==> src/rtl/memory_stage_access_unit.sv <==
// memory_stage_access_unit
// Memory-stage access unit. It turns the M-stage load/store controls into a
// req/ack data-memory transaction and stalls the pipeline while that
// transaction runs. It also owns the MEM/WB pipeline register that feeds
// writeback.
//
// Optional feature: define MEM_TIMEOUT_EN to enable the BUSY watchdog. The
// watchdog aborts a transaction after TIMEOUT_CYCLES BUSY cycles without an
// ack and pulses MemErrM for one cycle. Without the macro, BUSY waits for
// mem_ack indefinitely and MemErrM is tied to 0.

module memory_stage_access_unit #(
    parameter int DATA_WIDTH     = 32,
    parameter int ADDR_WIDTH     = 32,
    parameter int REG_WIDTH      = 5,
    parameter int TIMEOUT_CYCLES = 16
) (
    input  logic                  CLK,
    input  logic                  RST,
    // EX/MEM register outputs (M stage)
    input  logic                  RegWriteM,
    input  logic                  MemtoRegM,
    input  logic                  MemWriteM,
    input  logic [DATA_WIDTH-1:0] ALUOutM,
    input  logic [DATA_WIDTH-1:0] WriteDataM,
    input  logic [REG_WIDTH-1:0]  WriteRegM,
    // data memory port
    output logic                  mem_req,
    output logic                  mem_we,
    output logic [ADDR_WIDTH-1:0] mem_addr,
    output logic [DATA_WIDTH-1:0] mem_wdata,
    input  logic [DATA_WIDTH-1:0] mem_rdata,
    input  logic                  mem_ack,
    // hazard unit
    output logic                  StallM,
    output logic                  MemErrM,
    // MEM/WB register
    output logic                  RegWriteW,
    output logic                  MemtoRegW,
    output logic [DATA_WIDTH-1:0] ReadDataW,
    output logic [DATA_WIDTH-1:0] ALUOutW,
    output logic [REG_WIDTH-1:0]  WriteRegW
);

    typedef enum logic [1:0] {
        S_IDLE = 2'd0,
        S_BUSY = 2'd1,
        S_DONE = 2'd2
    } state_t;

    state_t r_state;
    state_t w_state_next;

    logic                  w_access;    // the M-stage instruction touches memory
    logic                  w_start;     // launch a request this cycle
    logic                  w_ack_ok;    // normal completion this cycle
    logic                  w_abort;     // watchdog expiry without ack this cycle
    logic                  w_expired;   // watchdog at its last BUSY cycle
    logic                  w_stall;
    logic                  w_err;

    logic                  r_mem_req;
    logic                  r_mem_we;
    logic [ADDR_WIDTH-1:0] r_mem_addr;
    logic [DATA_WIDTH-1:0] r_mem_wdata;
    logic [DATA_WIDTH-1:0] r_rdata_hold;

    logic                  r_reg_write_w;
    logic                  r_mem_to_reg_w;
    logic [DATA_WIDTH-1:0] r_read_data_w;
    logic [DATA_WIDTH-1:0] r_alu_out_w;
    logic [REG_WIDTH-1:0]  r_write_reg_w;

    // A load with the store bit also set is treated as a store.
    assign w_access = MemtoRegM | MemWriteM;

`ifdef MEM_TIMEOUT_EN
    localparam int CNT_W = (TIMEOUT_CYCLES > 2) ? $clog2(TIMEOUT_CYCLES) : 1;

    logic [CNT_W-1:0] r_tmo_cnt;
    logic             r_timed_out;

    // Count BUSY cycles; restart from zero on every new request.
    always_ff @(posedge CLK) begin
        if (RST) begin
            r_tmo_cnt <= '0;
        end else if (w_start) begin
            r_tmo_cnt <= '0;
        end else if (r_state == S_BUSY && !w_expired) begin
            r_tmo_cnt <= r_tmo_cnt + 1'b1;
        end
    end

    // Remember that the current DONE cycle came from an abort.
    always_ff @(posedge CLK) begin
        if (RST) begin
            r_timed_out <= 1'b0;
        end else begin
            r_timed_out <= w_abort;
        end
    end

    assign w_expired = (r_tmo_cnt == CNT_W'(TIMEOUT_CYCLES - 1));
    assign w_err     = (r_state == S_DONE) && r_timed_out;
`else
    assign w_expired = 1'b0;
    assign w_err     = 1'b0;
`endif

    // FSM state register.
    always_ff @(posedge CLK) begin
        if (RST) begin
            r_state <= S_IDLE;
        end else begin
            r_state <= w_state_next;
        end
    end

    // FSM next-state logic; an ack beats a simultaneous watchdog expiry.
    always_comb begin
        w_state_next = r_state;
        case (r_state)
            S_IDLE:  if (w_access) w_state_next = S_BUSY;
            S_BUSY:  if (mem_ack || w_expired) w_state_next = S_DONE;
            S_DONE:  w_state_next = S_IDLE;
            default: w_state_next = S_IDLE;
        endcase
    end

    // FSM outputs: transaction strobes, stall and error.
    always_comb begin
        w_start  = 1'b0;
        w_ack_ok = 1'b0;
        w_abort  = 1'b0;
        case (r_state)
            S_IDLE:  w_start  = w_access;
            S_BUSY: begin
                w_ack_ok = mem_ack;
                w_abort  = !mem_ack && w_expired;
            end
            default: ;
        endcase
        // The DONE cycle releases the stall so the MEM/WB register takes the result.
        w_stall = w_access && (r_state != S_DONE);
    end

    // Request registers: loaded on launch and held stable until completion.
    always_ff @(posedge CLK) begin
        if (RST) begin
            r_mem_req   <= 1'b0;
            r_mem_we    <= 1'b0;
            r_mem_addr  <= '0;
            r_mem_wdata <= '0;
        end else if (w_start) begin
            r_mem_req   <= 1'b1;
            r_mem_we    <= MemWriteM;
            r_mem_addr  <= ALUOutM[ADDR_WIDTH-1:0];
            r_mem_wdata <= WriteDataM;
        end else if (w_ack_ok || w_abort) begin
            r_mem_req   <= 1'b0;
        end
    end

    // Read-data holding register; a store or an aborted access returns zero.
    always_ff @(posedge CLK) begin
        if (RST) begin
            r_rdata_hold <= '0;
        end else if (w_ack_ok) begin
            r_rdata_hold <= r_mem_we ? '0 : mem_rdata;
        end else if (w_abort) begin
            r_rdata_hold <= '0;
        end
    end

    // MEM/WB register: advance when not stalled, otherwise insert a bubble.
    always_ff @(posedge CLK) begin
        if (RST) begin
            r_reg_write_w  <= 1'b0;
            r_mem_to_reg_w <= 1'b0;
            r_read_data_w  <= '0;
            r_alu_out_w    <= '0;
            r_write_reg_w  <= '0;
        end else if (!w_stall) begin
            r_reg_write_w  <= RegWriteM;
            r_mem_to_reg_w <= MemtoRegM;
            r_read_data_w  <= (r_state == S_DONE) ? r_rdata_hold : '0;
            r_alu_out_w    <= ALUOutM;
            r_write_reg_w  <= WriteRegM;
        end else begin
            r_reg_write_w  <= 1'b0;
            r_mem_to_reg_w <= 1'b0;
        end
    end

    assign mem_req   = r_mem_req;
    assign mem_we    = r_mem_we;
    assign mem_addr  = r_mem_addr;
    assign mem_wdata = r_mem_wdata;
    assign StallM    = w_stall;
    assign MemErrM   = w_err;
    assign RegWriteW = r_reg_write_w;
    assign MemtoRegW = r_mem_to_reg_w;
    assign ReadDataW = r_read_data_w;
    assign ALUOutW   = r_alu_out_w;
    assign WriteRegW = r_write_reg_w;

endmodule
==> config.mk <==
export PLATFORM = ihp-sg13g2
export DESIGN_NAME = memory_stage_access_unit
export DESIGN_NICKNAME = d
export VERILOG_FILES = /design/src/rtl/memory_stage_access_unit.sv
export SDC_FILE = /design/constraint.sdc
export NUM_CORES = 1
export LEC_CHECK = 0
export BUFFER_PORTS_ARGS = -buffer_cell sg13g2_buf_2
export CELL_PAD_IN_SITES_DETAIL_PLACEMENT = 1
export CELL_PAD_IN_SITES_GLOBAL_PLACEMENT = 1
export CORE_AREA = 22 22 240 199
export DETAILED_ROUTE_END_ITERATION = 8
export DIE_AREA = 0 0 262 221
export HOLD_SLACK_MARGIN = 0.05
export PLACE_DENSITY = 0.83
export SYNTH_ARGS = -nofsm -noshare
export SYNTH_HDL_FRONTEND = slang
export SYNTH_SLANG_ARGS = --single-unit
==> constraint.sdc <==
create_clock -name CLK -period 1.2 [get_ports CLK]
set_input_delay 0.36 -clock CLK [delete_from_list [all_inputs] [get_ports CLK]]
set_output_delay 0.36 -clock CLK [all_outputs]
set_load 0.05 [all_outputs]
==> results.cfg, run 1 <==
[timing]
hold_violations = 0
period_needed_ns = 1.28
finalCritPeriodShare = 1.07
finalSetupViolCount = 1
fin_ws_ns = -0.0838
max_freq_mhz = 779
worst_hold_slack_ns = 0.153
fin_skew_ns = 0.00845
drv_fanout = 1
fin_tns_setup_ns = -0.0838
rsz0062_at_grt = true
slew_violations = 0
worst_slew_pin_slew_ns = 0.198
maxSlewHeadroom = 0.921

[clock_tree]
cts_tree = built
cts_max_level = 5
cts_root_buffer = buf_8
cts.sinks = 171
cts_made_buffers = 49
clock_path_buffers = 3
cts-hold-fix-buffers = 0
clock_latency_ns = 0.37
path_clk_slew_ns = 0.03

[floorplan]
dieArea_sq_mm = 0.0579
nWellTaps = 0
die_height_um = 221
io_pins = 246
core_area_sq_mm = 0.0379
start_util = 0.384
die_x_um = 262
row_count = 46

[min_path]
hp-class = in -> reg
holdPathStages = 3

[setup_path]
path_depth = 4
max_stage_delay_ns = 0.18
cp_data_arrival_time_ns = 0.92
cp_data_required_time_ns = 0.84
path_buf_inv = 2
slowest_stage = dfrbpq_2
reg2reg_slack_ns = 0.07
path_class = reg -> out
worstPathCellList = nor2b_2 -> or2_2 -> inv_8 -> buf_16
critical_path.max_fanout = 2
start_kind = flip-flop
end_kind = output pin
reg2regPathDepth = 7
critPathTopFamily = simple AND/OR/NAND/NOR gates

[layout]
stdcell_count = 1257
post-route-cell-area_sq_mm = 0.0205
diodes = 0
syn_to_final_growth_pct = 40.5
nets = 1355
final_util = 0.540
drive_above_1_share = 0.292

[pwr]
ir_drop_v = 0.0117
leakage_nw = 1120
total_power_mw = 16.2
power_density_mw_per_mm2 = 791

[synth]
synth_cell_types = 25
ys_seq_elements = 171
synth_top_area_share = 0.575
synth_cells = 725
synth_area_leader_cell = dfrbpq_1
ys_seq_area_frac = 0.575
yosys-top-cells-area = dfrbpq_1 58%, mux2_1 13%, nor2b_1 11%
avgSynthCellArea_sq_um = 20.1
synth_area_sq_mm = 0.0146
yosys_warnings = 1

[placement]
place_area_sq_mm = 0.0188
gp_congestion = 0.606
pre_cts_slack_ns = -0.120
dp_cells = 1194
port_buffers = 244
dp_hpwl_um = 28900

[global_route]
overflow = 0
grt_pass1_wl_um = 54100
grt_use_total = 0.0828
grt_max_degree = 17
first_global_vias = 7183
antenna_found_initial = 0

[routing]
vias_per_cell = 5.06
vias = 6357
drtAntennaViolNets = 0
wl_per_cell_um = 28.9
drt_wl_total_um = 36300
drc = 0
first_iter_violations = 191
first_pass_iters = 4

[outcome]
status = complete, but fails checks
failed_checks = max-fanout violations, negative setup slack

[job]
cap_violations = 0
==> per-layer routing <==
layer / track usage / part of all wire / wire, um
Metal2: 0.208 / 0.55 / 19800
Metal3: 0.132 / 0.44 / 16100
Metal4: 0 / 0.010 / 367
Metal5: 0 / 0 / 0
==> area by class of cell <==
type | instances | area, sq um
clock buffers | 49 | 1500
clock inverters | 11 | 59.9
fillers | 2471 | 17400
inverters | 3 | 29.0
multi-input cells | 482 | 5410
flip-flops and latches | 171 | 8380
tie cells | 172 | 1250
repair buffers | 369 | 3820
==> final timing paths <==
check	to	start
worst min register to register	r_rdata_hold[25]	r_rdata_hold[25]
worst max-delay path	StallM	r_state[1]
worst min-delay path	RegWriteW	RegWriteM
worst max register to register	ALUOutW[7]	r_state[1]
==> Yosys cell counts <==
cell type	instances
o21ai_1	32
mux2_1	101
buf_16	2
or2_1	1
buf_1	34
a21o_1	1
buf_8	6
nand3b_1	33
nor3_1	1
buf_2	21
inv_8	1
nor2_2	1
nor2b_2	1
buf_4	4
tiehi	1
nand4_1	32
inv_1	2
tielo	1
nor2b_1	173
dfrbpq_1	171
a21oi_1	35
nand2b_1	34
nand2_1	34
nor2_1	2
and2_1	1
==> worst register-to-register path, delay by kind of cell, from the launching register on <==
family / cells / stage delay, ns
multiplexers: 1 / 0.17
AND/OR/NAND/NOR: 2 / 0.26
buffers and inverters: 4 / 0.40
flip-flops: 1 / 0.18
==> report_power, final <==
group	total [mW]	internal [mW]	switching, mW
logic	2.02	0.943	1.08
registers	8.23	8.12	0.105
clock network	5.93	3.98	1.95
total	16.2	13.0	3.14
==> placed cells by master, fill, tap and decap left out <==
master / instances
a21o_1: 1
a21oi_1: 35
and2_1: 1
buf_1: 57
buf_16: 20
buf_2: 274
buf_4: 7
buf_8: 60
dfrbpq_1: 169
dfrbpq_2: 2
inv_1: 13
inv_8: 1
mux2_1: 101
nand2_1: 34
nand2b_1: 34
nand3b_1: 33
nand4_1: 32
nor2_1: 2
nor2_2: 1
nor2b_1: 173
nor2b_2: 1
nor3_1: 1
o21ai_1: 32
or2_2: 1
tiehi: 171
tielo: 1
==> flip-flops by register name, indices dropped and copies added (netlist names), 2 cells and up <==
signal and flops:
mem_addr 32, ReadDataW 32, r_rdata_hold 32, WriteRegW 5
mem_wdata 32, ALUOutW 32, r_state 2
==> cells by family after synthesis <==
logic type,count (synthesis),synth area share
AO/OA/AOI/OAI,68,0.0426
other,2,0.000997
AND/OR/NAND/NOR,313,0.203
buffers and inverters,70,0.0520
flip-flops,171,0.575
multiplexers,101,0.126
==> timing repair <==
item / in CTS / in global routing
resized for setup: 6 / 7
setup buffers: 4 / 0
pin swaps: 1 / 0
setup endpoints to repair: 1 / 50
Power figures use the tool's default switching activity.
==> run 2: changes to the inputs <==
==> constraint.sdc (replaced) <==
create_clock -name CLK -period 1.2 [get_ports CLK]
set_input_delay 0.36 -clock CLK [delete_from_list [all_inputs] [get_ports CLK]]
set_output_delay 0.36 -clock CLK [all_outputs]
set_load 0.1 [all_outputs]
==> results.cfg, run 2 (same netlist as run 1, synthesis figures left out) <==
[clock_tree]
cts_max_level = 5
cts_root_buffer = buf_8
cts_tree = built
clock_latency_ns = 0.37
clock_path_buffers = 3
cts_made_buffers = 49
path_clk_slew_ns = 0.03
cts.sinks = 171
cts-hold-fix-buffers = 0

[layout]
final_util = 0.544
diodes = 0
syn_to_final_growth_pct = 41.6
nets = 1365
multi_input_area_sq_mm = 0.00542
final_cell_mix = 225 x buf_2, 172 x nor2b_1, 171 x tiehi, 169 x dfrbpq_1, 101 x mux2_1
nFillCells = 2450
seqCellArea_sq_mm = 0.00838
final_common_cell = buf_2
drive_above_1_share = 0.276

[min_path]
min_to = RegWriteW
hp-start = RegWriteM
holdPathStages = 3
hp-class = in -> reg

[setup_path]
r2r_end = mem_wdata[15]
cp_data_arrival_time_ns = 0.91
reg2regPathDepth = 6
start_kind = flip-flop
end_kind = output pin
cp_data_required_time_ns = 0.84
r2r-start = r_state[1]
slowest_stage = dfrbpq_2
path_class = reg -> out
max_stage_delay_ns = 0.18
critPathTopFamily = simple AND/OR/NAND/NOR gates
critical_path.max_fanout = 3
reg2reg_slack_ns = 0.10
path_buf_inv = 2
worstPathCellList = nor2b_2 -> or2_2 -> inv_8 -> buf_16

[pwr]
leakage_nw = 1110
power_density_mw_per_mm2 = 805
ir_drop_v = 0.0137
total_power_mw = 16.6

[routing]
first_iter_violations = 185
drtAntennaViolNets = 0
first_pass_iters = 4
drt_wl_total_um = 35500
vias = 6297
wl_per_cell_um = 28.0
drc = 0
vias_per_cell = 4.97

[timing]
finalSetupViolCount = 1
slew_violations = 0
finalCritPeriodShare = 1.06
worst_slew_pin_slew_ns = 0.249
rsz0062_at_grt = true
maxSlewHeadroom = 0.901
fin_ws_ns = -0.0745
max_freq_mhz = 785
hold_violations = 0
fin_skew_ns = 0.00886
drv_fanout = 1
worst_hold_slack_ns = 0.166
period_needed_ns = 1.27

[global_route]
grt_max_degree = 17
antenna_found_initial = 0
grt_use_total = 0.0812
first_global_vias = 7265
grtUsagemetal3 = 0.131
grtUsagemetal2 = 0.202
grt_pass1_wl_um = 53200
overflow = 0
grtUsagemetal4 = 0
busiest_layer = Metal2

[placement]
port_buffers = 244
pre_cts_slack_ns = -0.166
dp_hpwl_um = 28600
gp_congestion = 0.601

[job]
cap_violations = 0

[outcome]
status = complete, but fails checks
failed_checks = max-fanout violations, negative setup slack

[floorplan]
die_height_um = 221
start_util = 0.384
nWellTaps = 0
row_count = 46
core_area_sq_mm = 0.0379
dieArea_sq_mm = 0.0579
die_x_um = 262
io_pins = 246
run 2: changes by cell type in the layout (fill, tap and decap cells not counted):
cell     delta
nor2b_2     +1
buf_2      -49
buf_1      +28
nor2b_1     -1
buf_4      +37
buf_8       -6
run 2: repair_timing:
action / CTS / global route
gates resized for setup: 20 / 24
endpoints found under the setup margin: 17 / 26
pin swaps: 1 / 1
setup buffers: 2 / 0
run 2: worst max-delay path by stage:
stage               cells after the start  slack, ns        from       endpoint
floorplan                               6       0.02   MemWriteM         StallM
global placement                        7      -0.17   MemWriteM  mem_wdata[15]
detailed placement                      7      -0.17   MemWriteM  mem_wdata[15]
CTS                                     4      -0.11  r_state[1]         StallM
global route                            4      -0.14  r_state[1]         StallM
finish                                  4      -0.07  r_state[1]         StallM
run 2: worst register-to-register path: cells and delay by family, from the launching register on:
family / cells / stage delay, ns
buf+inv: 3 / 0.37
flops: 1 / 0.18
simple gates: 2 / 0.23
mux: 1 / 0.21
run 2: area by class of cell:
class / instances / area share
flip-flops and latches: 171 / 0.407
multi-input cells: 482 / 0.263
repair buffers: 379 / 0.193
clock buffers: 49 / 0.0730
tie cells: 172 / 0.0606
clock inverters: 11 / 0.00290
inverters: 3 / 0.00141
run 2: power breakdown:
part	internal, mW	switching [mW]
combinational	0.935	1.56
clock	3.98	1.89
sequential	8.12	0.109
run 2: metrics by stage:
step	instances	setup TNS [ns]	cell area, sq um
after floorplan	895	0	15800
after detailed placement	1205	-8.94	18800
after global routing	1267	-0.140	20600
final	1267	-0.0745	20600
after CTS	1267	-0.110	20500
after global placement	1203	-8.67	18800
run 2: metal layers:
| layer | part of all wire | wire length [um] | vias to the layer above |
|---|---|---|---|
| Metal4 | 0.0039 | 140 | 0 |
| Metal1 | - | - | 3482 |
| Metal5 | 0 | 0 | - |
| Metal2 | 0.56 | 19700 | 2790 |
| Metal3 | 0.44 | 15600 | 25 |
